This run uses the IHP SG13G2 PDK with a modified .lib file. The gates' delay, capacitance and power values were changed, so the results differ from those of the original IHP SG13G2. The other PDK files (.lef, .gds, wire RC) are unchanged.

$ cat src/rtl/canny_frame_ctrl.sv
// canny_frame_ctrl
//   Frame sequencer for the Canny edge pipeline. Accepts a raster pixel
//   stream, drives the pipeline's shared input/advance, flushes the pipeline
//   at end of frame and emits pipeline results tagged with sof/eol/eof.
//
// Parameters
//   IMG_W, IMG_H : frame geometry in pixels / lines
//   PIPE_LAT     : pipeline advances from pipe_pixel to matching pipe_data
//   BORDER       : invalid border width (used only with the mask option)
//
// Ports
//   clk, rst            : clock (rising edge), async active-high reset
//   start               : begin a frame (sampled only while idle)
//   in_valid/in_ready   : source handshake, in_pixel is the source pixel
//   pipe_en/pipe_pixel  : pipeline advance and pipeline input
//   pipe_data           : pipeline (edge-linking) output
//   out_valid/out_ready : sink handshake for out_data/out_sof/out_eol/out_eof
//   busy                : frame in progress
//   frame_done          : one-cycle pulse after the last output handshake
//
// Build option
//   CANNY_BORDER_MASK_EN : force out_data to zero inside the BORDER-wide frame
//                          border (markers unaffected)
module canny_frame_ctrl #(
    parameter int unsigned IMG_W    = 512,
    parameter int unsigned IMG_H    = 512,
    parameter int unsigned PIPE_LAT = 2056,
    parameter int unsigned BORDER   = 5
) (
    input  logic        clk,
    input  logic        rst,
    input  logic        start,
    input  logic        in_valid,
    output logic        in_ready,
    input  logic [7:0]  in_pixel,
    output logic        pipe_en,
    output logic [7:0]  pipe_pixel,
    input  logic [11:0] pipe_data,
    output logic        out_valid,
    input  logic        out_ready,
    output logic [11:0] out_data,
    output logic        out_sof,
    output logic        out_eol,
    output logic        out_eof,
    output logic        busy,
    output logic        frame_done
);
    localparam int unsigned NPIX    = IMG_W * IMG_H;
    // in_cnt counts input pixels in RUN, then flush advances in FLUSH
    localparam int unsigned CNT_MAX = (NPIX > PIPE_LAT) ? NPIX : PIPE_LAT;
    localparam int unsigned CW      = $clog2(CNT_MAX + 1);
    localparam int unsigned XW      = $clog2(IMG_W);
    localparam int unsigned YW      = $clog2(IMG_H);
    localparam int unsigned SW      = $clog2(PIPE_LAT + 1);

    localparam logic [CW-1:0] IN_LAST   = CW'(NPIX - 1);
    localparam logic [CW-1:0] FL_LAST   = CW'(PIPE_LAT - 1);
    localparam logic [SW-1:0] STEP_FULL = SW'(PIPE_LAT);
    localparam logic [XW-1:0] X_LAST    = XW'(IMG_W - 1);
    localparam logic [YW-1:0] Y_LAST    = YW'(IMG_H - 1);

    if (2 * BORDER > IMG_W || 2 * BORDER > IMG_H || PIPE_LAT == 0) begin : g_bad_cfg
        $error("canny_frame_ctrl: unsupported parameter combination");
    end

    typedef enum logic [1:0] {S_IDLE, S_RUN, S_FLUSH, S_DRAIN} state_t;

    state_t        state_q, state_d;
    logic [CW-1:0] in_cnt_q, in_cnt_d;
    logic [SW-1:0] step_q, step_d;
    logic [XW-1:0] out_x_q, out_x_d;
    logic [YW-1:0] out_y_q, out_y_d;
    logic          out_valid_q, out_valid_d;
    logic [11:0]   out_data_q, out_data_d;
    logic          out_sof_q, out_sof_d;
    logic          out_eol_q, out_eol_d;
    logic          out_eof_q, out_eof_d;
    logic          frame_done_q, frame_done_d;
    logic          stall;
    logic          adv;
    logic [11:0]   load_data;

    always_comb begin
        state_d      = state_q;
        in_cnt_d     = in_cnt_q;
        step_d       = step_q;
        out_x_d      = out_x_q;
        out_y_d      = out_y_q;
        out_valid_d  = out_valid_q;
        out_data_d   = out_data_q;
        out_sof_d    = out_sof_q;
        out_eol_d    = out_eol_q;
        out_eof_d    = out_eof_q;
        frame_done_d = 1'b0;
        in_ready     = 1'b0;
        pipe_pixel   = '0;
        adv          = 1'b0;
        load_data    = pipe_data;
        stall        = out_valid_q && !out_ready;

        case (state_q)
            S_IDLE: begin
                if (start) begin
                    state_d  = S_RUN;
                    in_cnt_d = '0;
                    step_d   = '0;
                    out_x_d  = '0;
                    out_y_d  = '0;
                end
            end
            S_RUN: begin
                in_ready   = !stall;
                adv        = in_valid && !stall;
                pipe_pixel = in_pixel;
                if (adv) begin
                    if (in_cnt_q == IN_LAST) begin
                        state_d  = S_FLUSH;
                        in_cnt_d = '0;
                    end else begin
                        in_cnt_d = in_cnt_q + CW'(1);
                    end
                end
            end
            S_FLUSH: begin
                adv = !stall;
                if (adv) begin
                    if (in_cnt_q == FL_LAST) begin
                        state_d  = S_DRAIN;
                        in_cnt_d = '0;
                    end else begin
                        in_cnt_d = in_cnt_q + CW'(1);
                    end
                end
            end
            S_DRAIN: begin
                if (out_valid_q && out_ready && out_eof_q) begin
                    state_d      = S_IDLE;
                    frame_done_d = 1'b1;
                end
            end
            default: state_d = S_IDLE;
        endcase

        if (out_valid_q && out_ready) begin
            out_valid_d = 1'b0;
        end

        // A load may coincide with a handshake and replaces the register;
        // adv already excludes stall, so no unaccepted pixel is overwritten.
        if (adv) begin
            if (step_q != STEP_FULL) begin
                step_d = step_q + SW'(1);
            end else begin
`ifdef CANNY_BORDER_MASK_EN
                if (out_x_q < XW'(BORDER) || out_x_q >= XW'(IMG_W - BORDER) ||
                    out_y_q < YW'(BORDER) || out_y_q >= YW'(IMG_H - BORDER)) begin
                    load_data = '0;
                end
`endif
                out_valid_d = 1'b1;
                out_data_d  = load_data;
                out_sof_d   = (out_x_q == '0) && (out_y_q == '0);
                out_eol_d   = (out_x_q == X_LAST);
                out_eof_d   = (out_x_q == X_LAST) && (out_y_q == Y_LAST);
                if (out_x_q == X_LAST) begin
                    out_x_d = '0;
                    out_y_d = (out_y_q == Y_LAST) ? '0 : out_y_q + YW'(1);
                end else begin
                    out_x_d = out_x_q + XW'(1);
                end
            end
        end
    end

    always_ff @(posedge clk or posedge rst) begin
        if (rst) begin
            state_q      <= S_IDLE;
            in_cnt_q     <= '0;
            step_q       <= '0;
            out_x_q      <= '0;
            out_y_q      <= '0;
            out_valid_q  <= 1'b0;
            out_data_q   <= '0;
            out_sof_q    <= 1'b0;
            out_eol_q    <= 1'b0;
            out_eof_q    <= 1'b0;
            frame_done_q <= 1'b0;
        end else begin
            state_q      <= state_d;
            in_cnt_q     <= in_cnt_d;
            step_q       <= step_d;
            out_x_q      <= out_x_d;
            out_y_q      <= out_y_d;
            out_valid_q  <= out_valid_d;
            out_data_q   <= out_data_d;
            out_sof_q    <= out_sof_d;
            out_eol_q    <= out_eol_d;
            out_eof_q    <= out_eof_d;
            frame_done_q <= frame_done_d;
        end
    end

    assign pipe_en    = adv;
    assign out_valid  = out_valid_q;
    assign out_data   = out_data_q;
    assign out_sof    = out_sof_q;
    assign out_eol    = out_eol_q;
    assign out_eof    = out_eof_q;
    assign busy       = (state_q != S_IDLE);
    assign frame_done = frame_done_q;

endmodule

$ cat config.mk
export PLATFORM = ihp-sg13g2
export DESIGN_NAME = canny_frame_ctrl
export DESIGN_NICKNAME = d
export VERILOG_FILES = /design/src/rtl/canny_frame_ctrl.sv
export SDC_FILE = /design/constraint.sdc
export NUM_CORES = 1
export LEC_CHECK = 0
export ABC_AREA = 0
export ABC_CLOCK_PERIOD_IN_PS = 3800
export BUFFER_PORTS_ARGS = -buffer_cell sg13g2_buf_2
export CAP_MARGIN = 20
export CORE_MARGIN = 20
export CORE_UTILIZATION = 62
export DETAILED_ROUTE_END_ITERATION = 12
export LIB_FILES = /design/modified/sg13g2_stdcell_typ_1p20V_25C.lib
export PLACE_DENSITY_LB_ADDON = 0.08
export SETUP_SLACK_MARGIN = 0.3
export SYNTH_ARGS = -nofsm -noshare
export SYNTH_HDL_FRONTEND = slang
export SYNTH_SLANG_ARGS = --single-unit
$ cat constraint.sdc
create_clock -name clk -period 3.8 [get_ports clk]
set_clock_uncertainty 0.15 [all_clocks]
set_input_delay 0.19 -clock clk [delete_from_list [all_inputs] [get_ports clk]]
set_output_delay 0.19 -clock clk [all_outputs]
set_load 0.05 [all_outputs]
$ cat ihp-sg13g2_excerpts/config.mk
# Excerpt of ihp-sg13g2/config.mk
# A value set with ?= is a default, which the design's own settings replace.
export DONT_USE_CELLS += \
sg13g2_lgcp_1 \
sg13g2_sighold \
sg13g2_slgcp_1 \
sg13g2_dfrbp_2
export CORE_MARGIN ?= 17.5
export PLACE_DENSITY ?= 0.65
export MIN_ROUTING_LAYER    ?= Metal2
export MAX_ROUTING_LAYER    ?= Metal5
$ cat ihp-sg13g2_excerpts/tech.lef
# Excerpt of ihp-sg13g2/lef/sg13g2_tech.lef
LAYER Metal1
  TYPE ROUTING ;
  DIRECTION HORIZONTAL ;
  PITCH 0.42 ;
  WIDTH 0.16 ;
END Metal1
LAYER Metal2
  TYPE ROUTING ;
  DIRECTION VERTICAL ;
  PITCH 0.48 ;
  WIDTH 0.20 ;
END Metal2
LAYER Metal3
  TYPE ROUTING ;
  DIRECTION HORIZONTAL ;
  PITCH 0.42 ;
  WIDTH 0.20 ;
END Metal3
LAYER Metal4
  TYPE ROUTING ;
  DIRECTION VERTICAL ;
  PITCH 0.48 ;
  WIDTH 0.20 ;
END Metal4
LAYER Metal5
  TYPE ROUTING ;
  DIRECTION HORIZONTAL ;
  PITCH 0.42 ;
  WIDTH 0.20 ;
END Metal5
# Excerpt of ihp-sg13g2/lef/sg13g2_stdcell.lef
SITE CoreSite
  CLASS CORE ;
  SIZE 0.48 BY 3.78 ;
END CoreSite
$ cat ihp-sg13g2_excerpts/setRC.tcl
# Excerpt of ihp-sg13g2/setRC.tcl
# kohm/um and pF/um, for estimates until the routed wires are extracted.
set_layer_rc -layer Metal2 -resistance 2.53519E-03 -capacitance 1.69121E-04
set_layer_rc -layer Metal3 -resistance 1.54329E-03 -capacitance 1.82832E-04
set_layer_rc -layer Metal4 -resistance 6.31424E-04 -capacitance 1.66454E-04
set_layer_rc -layer Metal5 -resistance 6.84051E-04 -capacitance 8.57431E-05
set_wire_rc -signal -resistance 2.07259E-03 -capacitance 1.73072E-04
set_wire_rc -clock -resistance 2.48603E-03 -capacitance 1.44812E-04
$ cat ihp-sg13g2_excerpts/modified/cells.lib
/* Modified .lib (not the original IHP SG13G2 values) */
/* An excerpt, not the whole library; the values are the modified ones that the flow read. It holds,
   for a selection of cell families, the type with the most instances after synthesis of run 1. Some
   cells of the worst setup path after layout of run 1 are included. Delay tables are given for some
   arcs of that path, cut to the rows and columns near its slews and loads. Further tables are
   examples, with their first few index points only. Everything else is left out. */
/* /design/modified/sg13g2_stdcell_typ_1p20V_25C.lib (modified) */
library (sg13g2_stdcell_typ_1p20V_25C) {
  delay_model : table_lookup;
  capacitive_load_unit (1,pf);
  leakage_power_unit : "1pW";
  time_unit : "1ns";
  voltage_unit : "1V";
  nom_voltage : 1.2;
  power_lut_template (POWER_7x7ds1) {
    variable_1 : input_transition_time;
    variable_2 : total_output_net_capacitance;
  }
  lu_table_template (TIMING_DELAY_7x7ds1) {
    variable_1 : input_net_transition;
    variable_2 : total_output_net_capacitance;
  }
  power_lut_template (passive_POWER_7x1ds1) {
    variable_1 : input_transition_time;
  }
  cell (sg13g2_a21oi_1) {
    area : 9.072;
    cell_leakage_power : 139.662;
    pin (Y) {
      direction : "output";
      function : "!((A1*A2)+B1)";
      timing () {
        related_pin : "A1";
        timing_sense : negative_unate;
        timing_type : combinational;
        cell_rise (TIMING_DELAY_7x7ds1) {
          index_1 ("0.0186, 0.0966");
          index_2 ("0.001, 0.0234");
          values ( \
            "0.0675507, 0.257332", \
            "0.104613, 0.304073" \
          );
        }
      }
    }
    pin (A1) {
      direction : "input";
      capacitance : 0.00247141;
    }
    pin (A2) {
      direction : "input";
      capacitance : 0.00250058;
    }
    pin (B1) {
      direction : "input";
      capacitance : 0.0023602;
    }
  }
  cell (sg13g2_and2_1) {
    area : 9.072;
    cell_leakage_power : 233.937;
    pin (X) {
      direction : "output";
      function : "(A*B)";
      timing () {
        related_pin : "A";
        timing_sense : positive_unate;
        timing_type : combinational;
        cell_rise (TIMING_DELAY_7x7ds1) {
          index_1 ("0.0186, 0.0966");
          index_2 ("0.001, 0.0234");
          values ( \
            "0.0822089, 0.167502", \
            "0.122124, 0.208624" \
          );
        }
      }
    }
    pin (A) {
      direction : "input";
      capacitance : 0.00203405;
    }
    pin (B) {
      direction : "input";
      capacitance : 0.0020289;
    }
  }
  cell (sg13g2_buf_1) {
    area : 7.2576;
    cell_leakage_power : 122.452;
    pin (X) {
      direction : "output";
      function : "A";
      timing () {
        related_pin : "A";
        timing_sense : positive_unate;
        timing_type : combinational;
        cell_fall (TIMING_DELAY_7x7ds1) {
          index_1 ("0.0966, 0.174, 0.3294");
          index_2 ("0.001, 0.0234");
          values ( \
            "0.103432, 0.171985", \
            "0.127559, 0.197791", \
            "0.160597, 0.235453" \
          );
        }
      }
    }
    pin (A) {
      direction : "input";
      capacitance : 0.00239919;
    }
  }
  cell (sg13g2_buf_2) {
    area : 9.072;
    pin (X) {
      direction : "output";
      function : "A";
      timing () {
        related_pin : "A";
        timing_sense : positive_unate;
        timing_type : combinational;
        cell_rise (TIMING_DELAY_7x7ds1) {
          index_1 ("0.0186, 0.0966, 0.174");
          index_2 ("0.001, 0.0468, 0.078");
          values ( \
            "0.0678426, 0.152704, 0.20566", \
            "0.113145, 0.199315, 0.252212", \
            "0.142457, 0.230419, 0.283398" \
          );
        }
      }
    }
    pin (A) {
      direction : "input";
      capacitance : 0.00277642;
    }
  }
  cell (sg13g2_dfrbpq_1) {
    area : 48.9888;
    cell_leakage_power : 908.718;
    pin (Q) {
      direction : "output";
      function : "IQ";
      timing () {
        related_pin : "CLK";
        timing_sense : non_unate;
        timing_type : rising_edge;
        cell_rise (TIMING_DELAY_7x7ds1) {
          index_1 ("0.0186, 0.0966, 0.174");
          index_2 ("0.001, 0.0234, 0.039");
          values ( \
            "0.179759, 0.254789, 0.304603", \
            "0.222965, 0.298657, 0.348604", \
            "0.252485, 0.328037, 0.377972" \
          );
        }
      }
    }
    pin (CLK) {
      direction : "input";
      capacitance : 0.00271429;
      internal_power () {
        rise_power (passive_POWER_7x1ds1) {
          index_1 ("0.0186, 0.0966");
          values ( \
            "0.00751182, 0.00724914" \
          );
        }
      }
    }
    pin (D) {
      direction : "input";
      capacitance : 0.00139123;
    }
    pin (RESET_B) {
      direction : "input";
      capacitance : 0.00498493;
    }
    ff (IQ,IQN) {
      clear : "RESET_B'";
      clocked_on : "CLK";
      next_state : "D";
    }
  }
  cell (sg13g2_inv_1) {
    area : 5.4432;
    cell_leakage_power : 71.8236;
    pin (Y) {
      direction : "output";
      function : "!(A)";
    }
    pin (A) {
      direction : "input";
      capacitance : 0.00240866;
    }
  }
  cell (sg13g2_inv_2) {
    area : 7.2576;
    pin (Y) {
      direction : "output";
      function : "!(A)";
      timing () {
        related_pin : "A";
        timing_sense : negative_unate;
        timing_type : combinational;
        cell_rise (TIMING_DELAY_7x7ds1) {
          index_1 ("0.0186, 0.0966");
          index_2 ("0.001, 0.0468");
          values ( \
            "0.0262862, 0.123924", \
            "0.0494853, 0.186273" \
          );
        }
      }
    }
    pin (A) {
      direction : "input";
      capacitance : 0.0047669;
    }
  }
  cell (sg13g2_mux2_1) {
    area : 18.144;
    cell_leakage_power : 280.826;
    pin (X) {
      direction : "output";
      function : "(!S*A0)+(S*A1)";
      timing () {
        related_pin : "A0";
        timing_sense : positive_unate;
        timing_type : combinational;
        cell_rise (TIMING_DELAY_7x7ds1) {
          index_1 ("0.0186, 0.0966");
          index_2 ("0.001, 0.0234");
          values ( \
            "0.0824283, 0.156109", \
            "0.119481, 0.193509" \
          );
        }
      }
      internal_power () {
        related_pin : "S";
        rise_power (POWER_7x7ds1) {
          index_1 ("0.0186, 0.0966, 0.174");
          index_2 ("0.001, 0.0234, 0.039");
          values ( \
            "0.00816909, 0.00851163, 0.00853638", \
            "0.00808689, 0.00841206, 0.00846462", \
            "0.00805881, 0.00832026, 0.0083757" \
          );
        }
      }
    }
    pin (A0) {
      direction : "input";
      capacitance : 0.00236347;
    }
    pin (A1) {
      direction : "input";
      capacitance : 0.00245192;
    }
    pin (S) {
      direction : "input";
      capacitance : 0.00429276;
    }
  }
  cell (sg13g2_nand3_1) {
    area : 9.072;
    cell_leakage_power : 126.418;
    pin (Y) {
      direction : "output";
      function : "!(A*B*C)";
      timing () {
        related_pin : "A";
        timing_sense : negative_unate;
        timing_type : combinational;
        cell_rise (TIMING_DELAY_7x7ds1) {
          index_1 ("0.0186, 0.0966, 0.174");
          index_2 ("0.001, 0.0234, 0.039");
          values ( \
            "0.0379155, 0.132293, 0.196286", \
            "0.0729554, 0.195905, 0.261956", \
            "0.0903429, 0.246454, 0.320117" \
          );
        }
      }
    }
    pin (A) {
      direction : "input";
      capacitance : 0.0024478;
    }
    pin (B) {
      direction : "input";
      capacitance : 0.00255807;
    }
    pin (C) {
      direction : "input";
      capacitance : 0.00253229;
    }
  }
  cell (sg13g2_nor2_1) {
    area : 7.2576;
    cell_leakage_power : 85.4112;
    pin (Y) {
      direction : "output";
      function : "!(A+B)";
      timing () {
        related_pin : "A";
        timing_sense : negative_unate;
        timing_type : combinational;
        cell_rise (TIMING_DELAY_7x7ds1) {
          index_1 ("0.0186, 0.0966");
          index_2 ("0.001, 0.0234, 0.039");
          values ( \
            "0.0373336, 0.153896, 0.233799", \
            "0.0583934, 0.181596, 0.261768" \
          );
        }
      }
    }
    pin (A) {
      direction : "input";
      capacitance : 0.00243254;
    }
    pin (B) {
      direction : "input";
      capacitance : 0.00233525;
    }
  }
  cell (sg13g2_o21ai_1) {
    area : 9.072;
    cell_leakage_power : 239.35;
    pin (Y) {
      direction : "output";
      function : "!((A1+A2)*B1)";
      timing () {
        related_pin : "A1";
        timing_sense : negative_unate;
        timing_type : combinational;
        cell_rise (TIMING_DELAY_7x7ds1) {
          index_1 ("0.0186, 0.0966, 0.174");
          index_2 ("0.001, 0.0234, 0.039");
          values ( \
            "0.0828835, 0.277297, 0.41042", \
            "0.118232, 0.31748, 0.450953", \
            "0.141216, 0.351869, 0.485831" \
          );
        }
      }
      internal_power () {
        related_pin : "B1";
        rise_power (POWER_7x7ds1) {
          index_1 ("0.0186, 0.0966, 0.174");
          index_2 ("0.001, 0.0234, 0.039");
          values ( \
            "0.000966638, 0.00125977, 0.00125542", \
            "0.000879099, 0.00112505, 0.00114729", \
            "0.000963732, 0.00104248, 0.00112031" \
          );
        }
      }
    }
    pin (A1) {
      direction : "input";
      capacitance : 0.00380985;
    }
    pin (A2) {
      direction : "input";
      capacitance : 0.00377488;
    }
    pin (B1) {
      direction : "input";
      capacitance : 0.00362688;
    }
  }
  cell (sg13g2_or3_1) {
    area : 12.7008;
    pin (X) {
      direction : "output";
      function : "(A+B+C)";
      timing () {
        related_pin : "C";
        timing_sense : positive_unate;
        timing_type : combinational;
        cell_fall (TIMING_DELAY_7x7ds1) {
          index_1 ("0.0966, 0.174");
          index_2 ("0.0234, 0.039");
          values ( \
            "0.242677, 0.285355", \
            "0.269968, 0.313174" \
          );
        }
      }
    }
    pin (A) {
      direction : "input";
      capacitance : 0.00225698;
    }
    pin (B) {
      direction : "input";
      capacitance : 0.00219904;
    }
    pin (C) {
      direction : "input";
      capacitance : 0.00209068;
    }
  }
  cell (sg13g2_or4_1) {
    area : 14.5152;
    cell_leakage_power : 161.342;
    pin (X) {
      direction : "output";
      function : "(A+B+C+D)";
    }
    pin (A) {
      direction : "input";
      capacitance : 0.00225143;
    }
    pin (B) {
      direction : "input";
      capacitance : 0.00217252;
    }
    pin (C) {
      direction : "input";
      capacitance : 0.00214402;
    }
    pin (D) {
      direction : "input";
      capacitance : 0.00207259;
    }
  }
  cell (sg13g2_xnor2_1) {
    area : 14.5152;
    cell_leakage_power : 301.889;
    pin (Y) {
      direction : "output";
      function : "!(A^B)";
      timing () {
        related_pin : "A";
        timing_sense : non_unate;
        timing_type : combinational;
        cell_fall (TIMING_DELAY_7x7ds1) {
          index_1 ("0.0186, 0.0966, 0.174, 0.3294");
          index_2 ("0.001, 0.0234");
          values ( \
            "0.0455379, 0.135083", \
            "0.0725271, 0.169701", \
            "0.0901853, 0.199663", \
            "0.11457, 0.249263" \
          );
        }
      }
    }
    pin (A) {
      direction : "input";
      capacitance : 0.00517205;
    }
    pin (B) {
      direction : "input";
      capacitance : 0.00468125;
    }
  }
}
Results with the modified .lib:
# Cells and area after synthesis of run 1, for the excerpt's cell types
[synth_cells_by_type] lib_cell="dfrbpq_1" count=68 area_um2=3331.2
[synth_cells_by_type] lib_cell="nor2_1" count=34 area_um2=246.8
[synth_cells_by_type] lib_cell="o21ai_1" count=32 area_um2=290.3
[synth_cells_by_type] lib_cell="nand3_1" count=26 area_um2=235.9
[synth_cells_by_type] lib_cell="mux2_1" count=23 area_um2=417.3
[synth_cells_by_type] lib_cell="inv_1" count=22 area_um2=119.8
[synth_cells_by_type] lib_cell="and2_1" count=18 area_um2=163.3
[synth_cells_by_type] lib_cell="a21oi_1" count=17 area_um2=154.2
[synth_cells_by_type] lib_cell="xnor2_1" count=9 area_um2=130.6
[synth_cells_by_type] lib_cell="buf_1" count=7 area_um2=50.8
[synth_cells_by_type] lib_cell="or4_1" count=5 area_um2=72.6
[synth_cells_by_type] lib_cell="or3_1" count=5 area_um2=63.5
[synth_cells_by_type] lib_cell="buf_2" count=4 area_um2=36.3
[synth_cells_by_type] lib_cell="inv_2" count=1 area_um2=7.3
[synth_cells_by_type] lib_cell="other types (17)" count=107 area_um2=1143.0
[synth_cells_by_type] lib_cell="total" count=378 area_um2=6462.9

# Slew, load and delay along the final worst setup path of run 1
# With extracted wires. A load is pins plus wire; the timer also models wire resistance, so a delay can differ from the table's value at that load.
[layout_launch] kind="flip-flop to output port" launch_clk_at_ns=0.4188
[layout_path_arcs] lib_cell="dfrbpq_1" arc="CLK -> Q" edges="rise -> rise" input_wire_delay_ns=0.0000 in_slew_ns=0.0433 output_load_pF=0.0139 cell_delay_ns=0.2368 out_arrival_ns=0.6555
[layout_path_arcs] lib_cell="buf_1" arc="A -> X" edges="rise -> rise" input_wire_delay_ns=0.0001 in_slew_ns=0.0748 output_load_pF=0.0241 cell_delay_ns=0.1715 out_arrival_ns=0.8271
[layout_path_arcs] lib_cell="xnor2_1" arc="A -> Y" edges="rise -> fall" input_wire_delay_ns=0.0002 in_slew_ns=0.1266 output_load_pF=0.0171 cell_delay_ns=0.1525 out_arrival_ns=0.9798
[layout_path_arcs] lib_cell="or3_1" arc="C -> X" edges="fall -> fall" input_wire_delay_ns=0.0001 in_slew_ns=0.1154 output_load_pF=0.0250 cell_delay_ns=0.2536 out_arrival_ns=1.2335
[layout_path_arcs] lib_cell="buf_1" arc="A -> X" edges="fall -> fall" input_wire_delay_ns=0.0002 in_slew_ns=0.1094 output_load_pF=0.0180 cell_delay_ns=0.1596 out_arrival_ns=1.3933
[layout_path_arcs] lib_cell="inv_2" arc="A -> Y" edges="fall -> rise" input_wire_delay_ns=0.0003 in_slew_ns=0.0792 output_load_pF=0.0327 cell_delay_ns=0.1324 out_arrival_ns=1.5260
[layout_path_arcs] lib_cell="buf_1" arc="A -> X" edges="rise -> rise" input_wire_delay_ns=0.0002 in_slew_ns=0.1217 output_load_pF=0.0364 cell_delay_ns=0.2326 out_arrival_ns=1.7588
[layout_path_arcs] lib_cell="buf_1" arc="A -> X" edges="rise -> rise" input_wire_delay_ns=0.0006 in_slew_ns=0.1861 output_load_pF=0.0309 cell_delay_ns=0.2347 out_arrival_ns=1.9941
[layout_path_arcs] lib_cell="buf_2" arc="A -> X" edges="rise -> rise" input_wire_delay_ns=0.0004 in_slew_ns=0.1600 output_load_pF=0.0533 cell_delay_ns=0.2353 out_arrival_ns=2.2298
[layout_path_end] t_arrival_ns=2.2307 t_required_ns=3.4600 setup_slack_ns=1.2293

Results with the modified .lib:
==> qor.txt, run 1 <==
Max Cap Violations: 0
Worst hold stages: 5
First-pass detailed-route iteration total: 4
Synth top area share: 0.515
Worst-skew pair later-pin latency: 0.42 ns
Total track usage: 0.0828
Hold Vio Cnt, Final: 0
Reg-to-Reg Start: state_q[1]
First-pass GRT wire length: 18.9 mm
R2R Path End: in_cnt_q[15]
Crit-path max FO: 8
Pins Over Slew Limit: 0
Violated checks: fanout limit
Root buffer cell: buf_4
Reg2reg setup slack: 1.57 ns
Worst VDD drop: 1.48 mV
Share of cells above drive strength 1: 0.177
Area after DPL: 6990 um2
Syn. warnings: 1
Cell mode on critical path: buf_1
Tmin final: 2.57 ns
Pleak: 0.269 uW
Die Wd: 142 um
Detailed Place HPWL: 8.69 mm
Critical path launch point type: flip-flop
Top Ports: 53
Setup TNS Final: 0 ns
Syn Inst Count: 378
Initial Util: 0.646
Post-synth top flop: dfrbpq_1
#FFs+latches synth: 68
Initial drt markers: 182
Number of CTS-inserted buffers: 17
DRT antenna net count: 0
Clock slew at reported path FFs: 0.04 ns
Critical Path RT: 3.46 ns
Status: finished with violations
Mapped Avg Cell Area: 17.1 um2
Ranking of synthesized cells by area: dfrbpq_1 (52%), mux2_1 (6.5%), o21ai_1 (4.5%), nor2_1 (3.8%), nand3_1 (3.6%)
Period utilization: 0.677
Final wirelength: 12.0 mm
Antenna diode count: 0
Largest area contributor in the netlist: dfrbpq_1
WL/cell: 24.7 um
Grt total ovfl: 0
Die height: 142 um
Synth cell types: 31
Max Root-Sink Buffers: 2
Post-synthesis sequential area ratio: 0.515
PD cells: 151 nW/um2
Crit-path cells: buf_1 -> xnor2_1 -> or3_1 -> buf_1 -> inv_2 -> buf_1 -> buf_1 -> buf_2
Row cnt: 26
Arrival time at the worst endpoint: 2.23 ns
Max Fclk: 0.389 GHz
Worst slew pin tran: 0.454 ns
Vias per std cell: 6.40
Slowest-stage cell, CP: or3_1
Mapped cell area: 6460 um2
Crit path kind: flip-flop to output port
Core area: 10000 um2
Vias in the first global route: 3061
Slew HR: 0.819
Die ar.: 20200 um2
Unrepaired setup endpoints after global routing: no
Largest net degree at the start of global routing: 17
Hold_sp: in_valid
Tap Count: 0
Via Count: 3103
Hold Crit Class: primary input to flip-flop
Pins over their fanout limit: 1
Worst reg-to-reg path cell count: 9
CTS Sinks: 68
CTS H-tree depth: 4
Port Buffers: 52
TritonCTS clock tree: done
Cell area after layout: 7720 um2
Layout Nets: 500
Initial antenna violation count: 0
Final setup viols: 0
FF/Latch Area: 3330 um2
Hold Path Sink: state_q[1]
Max incr delay on CP: 0.25 ns
Area of the multi-input gates: 2870 um2
Fill cells: 407
DRC violations left: 0
Syn Nets: 403
RD Place Congestion: 0.489
CP Capture Type: output port
Syn-to-layout area delta: 19.5%
## cells by family after synthesis
logic type,share of synthesized area
AO/OA/AOI/OAI,0.0828
flip-flops,0.515
AND/OR/NAND/NOR,0.266
XOR/XNOR,0.0314
multiplexers,0.0646
buffers and inverters,0.0399
## cell usage after synthesis, types with 7 or more instances
cell type	n
dfrbpq_1	68
nor2_1	34
o21ai_1	32
nand3_1	26
nand2_1	25
mux2_1	23
inv_1	22
and2_1	18
a21oi_1	17
nand4_1	17
nor4_1	16
xnor2_1	9
nor2b_1	8
buf_1	7
nor3_1	7
## stage by stage
stage	utilization	instances	setup WS, ns	total power (uW)	hold slack (ns)
floorplan	-	378	1.48	676	0.168
global placement	0.699	442	1.70	686	0.195
detailed placement	0.699	442	1.60	688	0.197
CTS	0.772	485	1.21	1180	0.0285
global route	0.772	485	1.09	1210	0.0510
finish	0.772	485	1.23	1170	0.0580
## sequential cells by signal (all words and copies together) (netlist names)
signal,count
out_sof,1
out_data,12
in_cnt_q,19
out_y_q,9
out_valid,1
frame_done,1
out_eol,1
state_q,2
step_q,12
out_x_q,9
out_eof,1
## worst max-delay path by stage
stage               start      endpoint  slack [ns]  cells after the start
4_1_cts        state_q[1]       pipe_en        1.21                      8
3_5_place_dp   state_q[1]  in_cnt_q[15]        1.60                      9
6_report       state_q[1]       pipe_en        1.23                      8
3_3_place_gp   state_q[1]  in_cnt_q[15]        1.70                      9
5_1_grt        state_q[1]       pipe_en        1.09                      8
2_1_floorplan         rst    frame_done        1.48                      1
## report_power, final
group          switching [uW]  total (uW)  internal (uW)
sequential               6.09         654            648
combinational            17.5        32.5           15.0
clock                     207         481            274
## cell usage in the layout (no fill, tap or decap), drive strengths merged, types with 8 or more instances in the layout
master       count
mux2            23
nand4           17
inv             23
buf            107
a21oi           17
xnor2            9
nor2            34
nor2b            8
o21ai           32
and2            18
nor3             8
nand2           25
dlygate4sd3     14
dfrbpq          68
nand3           26
nor4            19
## cell type report
type / count / area share
flip-flops and latches: 68 / 0.431
multi-input cells: 273 / 0.372
repair buffers: 92 / 0.115
clock buffers: 29 / 0.0648
inverters: 23 / 0.0164
## critical path, delay by kind of cell (launching register included)
| family | cells | cell delay, ns |
|---|---|---|
| XOR/XNOR | 1 | 0.15 |
| buffers and inverters | 6 | 1.16 |
| flip-flops | 1 | 0.24 |
| AND/OR/NAND/NOR | 1 | 0.25 |
## layer usage
| metal | vias to the layer above | track usage | wire length [um] |
|---|---|---|---|
| Metal4 | 0 | 0.00258 | 483 |
| Metal2 | 1423 | 0.221 | 6540 |
| Metal1 | 1599 | - | - |
| Metal5 | - | 0 | 0 |
| Metal3 | 81 | 0.121 | 4930 |
## timing repair
item | in CTS | in global routing
setup buffers | 0 | 0
hold buffers | 14 | 0
endpoints found under the hold margin | 18 | 0
resized for setup | 0 | 0
No activity file was read; power rests on OpenSTA's default activity.
==> run 2, diff against run 1 <==
--- a/config.mk
+++ b/config.mk
@@ -6,11 +6,11 @@
 export NUM_CORES = 1
 export LEC_CHECK = 0
 export ABC_AREA = 0
-export ABC_CLOCK_PERIOD_IN_PS = 3800
+export ABC_CLOCK_PERIOD_IN_PS = 2500
 export BUFFER_PORTS_ARGS = -buffer_cell sg13g2_buf_2
 export CAP_MARGIN = 20
 export CORE_MARGIN = 20
-export CORE_UTILIZATION = 62
+export CORE_UTILIZATION = 57
 export DETAILED_ROUTE_END_ITERATION = 12
 export LIB_FILES = /design/modified/sg13g2_stdcell_typ_1p20V_25C.lib
 export PLACE_DENSITY_LB_ADDON = 0.08
==> constraint.sdc (replaced) <==
create_clock -name clk -period 2.5 [get_ports clk]
set_clock_uncertainty 0.15 [all_clocks]
set_input_delay 0.125 -clock clk [delete_from_list [all_inputs] [get_ports clk]]
set_output_delay 0.125 -clock clk [all_outputs]
set_load 0.05 [all_outputs]
Results with the modified .lib:
==> run 2 against run 1 <==
The run still ends with fanout limit unresolved. Core utilization down 5.4 points. Wire length up 1.2%. Total power up 52%. Combinational power up 58%. Clock-buffer cell count unchanged. Clock power up 53%. Sequential power up 52%. Hold slack better by 0.15 ns. Cell count up 0.82%. Register-to-register slack worse by 1.0 ns. Critical path type unchanged. Critical endpoint unchanged. Largest power group unchanged.
==> qor.txt, run 2 (synthesized netlist as in run 1, its figures left out) <==
Pleak: 0.329 uW
DRT antenna net count: 0
Cell mode on critical path: buf_2
Crit-path cells: xnor2_1 -> or3_1 -> inv_2 -> buf_1 -> buf_2 -> buf_2
Most frequent cells in the layout: dfrbpq_1 (68), buf_2 (67), nor2_1 (34)
Critical path launch point type: flip-flop
Pins Over Slew Limit: 0
Number of CTS-inserted buffers: 17
Share of cells above drive strength 1: 0.184
Die Wd: 146 um
Total track usage: 0.0799
Row cnt: 27
Max Fclk: 0.500 GHz
Initial antenna violation count: 0
FF/Latch Area: 3330 um2
PnR worst setup slack: 0.502 ns
Setup bufs post-CTS: 0
Worst VDD drop: 1.69 mV
Worst slew pin tran: 0.479 ns
Largest register FFs: 19
Port Buffers: 52
Clock power share: 0.412
DRC violations left: 0
Root buffer cell: buf_4
Arrival time at the worst endpoint: 1.72 ns
TritonCTS clock tree: done
Area of the multi-input gates: 2870 um2
Grt total ovfl: 0
Max incr delay on CP: 0.22 ns
Clock slew at reported path FFs: 0.04 ns
CP Capture Type: output port
Antenna diode count: 0
Crit path buf inv count: 4
Vias in the first global route: 3014
Status: finished with violations
Max Cap Violations: 0
Net Sw Frac: 0.199
Net Switching: 354 uW
CTS H-tree depth: 4
Hold Vio Cnt, Final: 0
Syn-to-layout area delta: 20.3%
Core Util, Final: 0.718
PD cells: 229 nW/um2
Vias per std cell: 6.27
Tap Count: 0
Die height: 146 um
Tmin final: 2.00 ns
CTS Sinks: 68
Internal power: 1430 uW
Commonest non-fill, non-tap cell in the layout: dfrbpq_1
RD Place Congestion: 0.575
Period utilization: 0.799
Sequential share of power: 0.559
Hold Crit Class: flip-flop to flip-flop
Crit-path max FO: 8
Crit path max-delay family: buffers and inverters
Die ar.: 21500 um2
Largest net degree at the start of global routing: 17
Comb pwr share: 0.029
Critical Path RT: 2.23 ns
Top Ports: 53
Setup TNS Final: 0 ns
Unrepaired setup endpoints after global routing: no
First-pass detailed-route iteration total: 4
Final setup viols: 0
Final wirelength: 12.1 mm
Core area: 10800 um2
Slew HR: 0.809
Initial drt markers: 197
Initial Util: 0.597
Via Count: 3068
First-pass GRT wire length: 19.5 mm
Largest register by flop count: in_cnt_q
Detailed Place HPWL: 8.74 mm
Max Root-Sink Buffers: 2
Pins over their fanout limit: 1
Worst slack, placed: 0.607 ns
Crit path kind: flip-flop to output port
Layout Nets: 504
WL/cell: 24.8 um
Slowest-stage cell, CP: dfrbpq_1
Violated checks: fanout limit
Worst-skew pair later-pin latency: 0.43 ns
Fill cells: 494
==> run 2: what timing repair did <==
item | in CTS | in global routing
hold buffers | 16 | 0
gates resized for setup | 0 | 1
endpoints found under the hold margin | 22 | 0
setup endpoints to repair | 0 | 1
==> run 2: path summary, 6_finish.rpt <==
path	from	to	slack (ns)	depth (start not counted)
max in group asynchronous	rst	in_cnt_q[15]	1.14	5
setup reg to reg	state_q[1]	out_y_q[6]	0.57	7
setup / recovery	state_q[1]	pipe_en	0.50	6
hold / removal	out_sof	out_sof	0.21	1
hold reg to reg	out_sof	out_sof	0.21	1
min in group asynchronous	rst	out_data[8]	0.36	3
==> run 2: power by group through the flow <==
stage	combinational (uW)	clock [uW]	sequential (uW)
floorplan	19.9	0	1000
global placement	37.6	0	1010
detailed placement	38.6	0	1010
CTS	50.8	742	994
global route	56.6	786	995
finish	51.4	734	995
==> run 2: layout make-up <==
class | instances | share of cell area
flip-flops and latches | 68 | 0.428
clock buffers | 29 | 0.0644
multi-input cells | 273 | 0.370
repair buffers | 96 | 0.121
inverters | 23 | 0.0166
==> run 2: routing by layer <==
layer | up-vias | wire, um | global-route usage
Metal2 | 1413 | 7020 | 0.221
Metal4 | 0 | 227 | 0
Metal5 | - | 0 | 0
Metal1 | 1608 | - | -
Metal3 | 47 | 4860 | 0.113
==> run 2: stage by stage <==
stage,cell area (um2),power [uW],hold WS (ns),cells
floorplan,6460,1020,0.103,378
global placement,7010,1040,0.190,444
detailed placement,7010,1050,0.192,444
CTS,7770,1790,0.194,489
global route,7780,1840,0.195,489
finish,7780,1780,0.211,489
==> run 3, diff against run 2 <==
--- a/config.mk
+++ b/config.mk
@@ -6,11 +6,11 @@
 export NUM_CORES = 1
 export LEC_CHECK = 0
 export ABC_AREA = 0
-export ABC_CLOCK_PERIOD_IN_PS = 2500
+export ABC_CLOCK_PERIOD_IN_PS = 1700
 export BUFFER_PORTS_ARGS = -buffer_cell sg13g2_buf_2
 export CAP_MARGIN = 20
 export CORE_MARGIN = 20
-export CORE_UTILIZATION = 57
+export CORE_UTILIZATION = 52
 export DETAILED_ROUTE_END_ITERATION = 12
 export LIB_FILES = /design/modified/sg13g2_stdcell_typ_1p20V_25C.lib
 export PLACE_DENSITY_LB_ADDON = 0.08
==> constraint.sdc (replaced) <==
create_clock -name clk -period 1.7 [get_ports clk]
set_clock_uncertainty 0.15 [all_clocks]
set_input_delay 0.085 -clock clk [delete_from_list [all_inputs] [get_ports clk]]
set_output_delay 0.085 -clock clk [all_outputs]
set_load 0.05 [all_outputs]
Results with the modified .lib:
==> run 3 against run 2 <==
The flow finishes with violations (fanout limit, setup timing). Flip-flop and latch count did not move. Clock-buffer cell count grew 2. Combinational power up 77%. Sequential power is 47% higher. Die area rose by 7.0%. Cell area is 21% higher. Hold slack lost 0.15 ns. Total power is 49% higher. Cell count up 19%. Worst setup slack got worse by 0.57 ns. First-iteration DRC count up 31%. Wire length increased by 26%. Highest routed layer unchanged.
==> qor.txt, run 3 (synthesized netlist as in run 1, its figures left out) <==
Cell area after layout: 9380 um2
CTS H-tree depth: 4
Fill cells: 407
Critical path launch point type: flip-flop
Reg-to-Reg Start: in_cnt_q[0]
CP Capture Type: flip-flop
Slew HR: 0.883
Port Buffers: 52
Layout Nets: 597
Via Count: 3587
Period utilization: 1.04
Pleak: 0.325 uW
WL/cell: 26.2 um
Initial drt markers: 258
Clock power share: 0.416
Largest register by flop count: in_cnt_q
Syn-to-layout area delta: 45.1%
Number of CTS-inserted buffers: 17
Worst hold stages: 6
Max Cap Violations: 0
Share of cells above drive strength 1: 0.336
Hold_sp: in_valid
Max incr delay on CP: 0.26 ns
Area after DPL: 7360 um2
Worst reg-to-reg path cell count: 6
Crit path buf inv count: 1
CTS Sinks: 68
Final wirelength: 15.3 mm
Net Switching: 542 uW
Die height: 151 um
Hold Vio Cnt, Final: 0
Vias per std cell: 6.14
Crit path max-delay family: simple AND/OR/NAND/NOR gates
Critical Path RT: 1.81 ns
DRC violations left: 0
Most frequent cells in the layout: buf_1 (78), buf_2 (77), dfrbpq_1 (54)
Arrival time at the worst endpoint: 1.89 ns
Final Instance Count excl. Fillers: 584
Metal3 Resource Use GR: 0.116
Cell mode on critical path: nand4_1
Core Util, Final: 0.799
Reg2reg setup slack: -0.07 ns
Total track usage: 0.0849
Detailed Place HPWL: 9.43 mm
Crit-path cells: nand4_1 -> nor4_2 -> buf_2 -> nand4_1 -> nor4_1 -> a221oi_1
Largest register FFs: 19
Row cnt: 28
R2R Path End: state_q[0]
Die Wd: 151 um
Max Fclk: 0.564 GHz
Metal4 Use GR: 0.000592
Sequential share of power: 0.550
Net Sw Frac: 0.204
PnR worst setup slack: -0.0728 ns
Core area: 11700 um2
Initial antenna violation count: 0
Clock slew at reported path FFs: 0.04 ns
Internal power: 2110 uW
Crit path kind: flip-flop to flip-flop
Global routing's busiest layer: Metal2
Hold Path Sink: in_cnt_q[6]
Pins Over Slew Limit: 0
Antenna diode count: 0
Grt total ovfl: 0
Violated checks: fanout limit, setup timing
Largest net degree at the start of global routing: 17
Initial Util: 0.551
Die ar.: 22900 um2
Placed Instances: 481
Metal2 GRT Util: 0.238
Commonest non-fill, non-tap cell in the layout: buf_1
Area of the multi-input gates: 3120 um2
Status: finished with violations
Worst-skew pair later-pin latency: 0.43 ns
TritonCTS clock tree: done
First-pass GRT wire length: 22.6 mm
Slowest-stage cell, CP: nand4_1
Worst VDD drop: 3.83 mV
Final setup viols: 6
PD cells: 283 nW/um2
FF/Latch Area: 3360 um2
Top Ports: 53
Vias in the first global route: 3455
Pins over their fanout limit: 1
Tmin final: 1.77 ns
Tap Count: 0
Crit-path max FO: 4
Comb pwr share: 0.034
RD Place Congestion: 0.582
DRT antenna net count: 0
Worst slew pin tran: 0.292 ns
Unrepaired setup endpoints after global routing: yes
First-pass detailed-route iteration total: 4
Root buffer cell: buf_4
Max Root-Sink Buffers: 2
Hold Crit Class: primary input to flip-flop
run 3: worst max-delay path by stage:
stage | startpoint | to | slack [ns] | cells after the start
6_report | in_cnt_q[0] | state_q[0] | -0.07 | 6
2_1_floorplan | step_q[7] | out_y_q[3] | 0.16 | 6
3_3_place_gp | in_cnt_q[3] | state_q[1] | -0.03 | 5
3_5_place_dp | in_cnt_q[3] | in_cnt_q[18] | -0.03 | 5
4_1_cts | in_cnt_q[0] | state_q[0] | 0.06 | 6
5_1_grt | in_cnt_q[0] | in_cnt_q[18] | -0.16 | 6
run 3: timing repair:
action / 4_1_cts / 5_1_grt
endpoints found under the hold margin: 22 / 0
setup endpoints to repair: 73 / 76
gates resized for setup: 76 / 61
setup buffers: 31 / 25
hold buffers: 16 / 0
pin swaps: 46 / 44
run 3: per-stage QoR:
stage / setup TNS [ns] / power, uW / hold WS (ns) / setup slack, ns
finish: -0.184 / 2660 / 0.0587 / -0.0728
global route: -1.88 / 2760 / 0.0560 / -0.158
global placement: -0.0366 / 1540 / 0.149 / -0.0296
detailed placement: -0.0322 / 1540 / 0.153 / -0.0279
floorplan: 0 / 1510 / 0.0625 / 0.158
CTS: 0 / 2660 / 0.0465 / 0.0571
run 3: cell type report:
class / instances / area share
inverters: 23 / 0.0161
multi-input cells: 273 / 0.333
repair buffers: 189 / 0.238
flip-flops and latches: 68 / 0.358
clock buffers: 31 / 0.0549
run 3: power by group through the flow:
stage                     logic (uW)  clock network, uW  registers, uW
after floorplan                 29.5                  0           1480
after global placement          62.9                  0           1480
after detailed placement        64.9                  0           1480
after CTS                       83.8               1120           1460
after global routing             100               1190           1460
final                           90.8               1100           1460
run 3: per-layer routing:
layer | wire, um | share of wire
Metal2 | 8790 | 0.58
Metal3 | 5680 | 0.37
Metal4 | 805 | 0.053
Metal5 | 0 | 0
run 3: worst min-delay path: cells and delay by family:
family                 cells  cell delay, ns
AO/OA/AOI/OAI              1            0.09
XOR/XNOR                   1            0.08
buffers and inverters      2            0.22
AND/OR/NAND/NOR            2            0.13
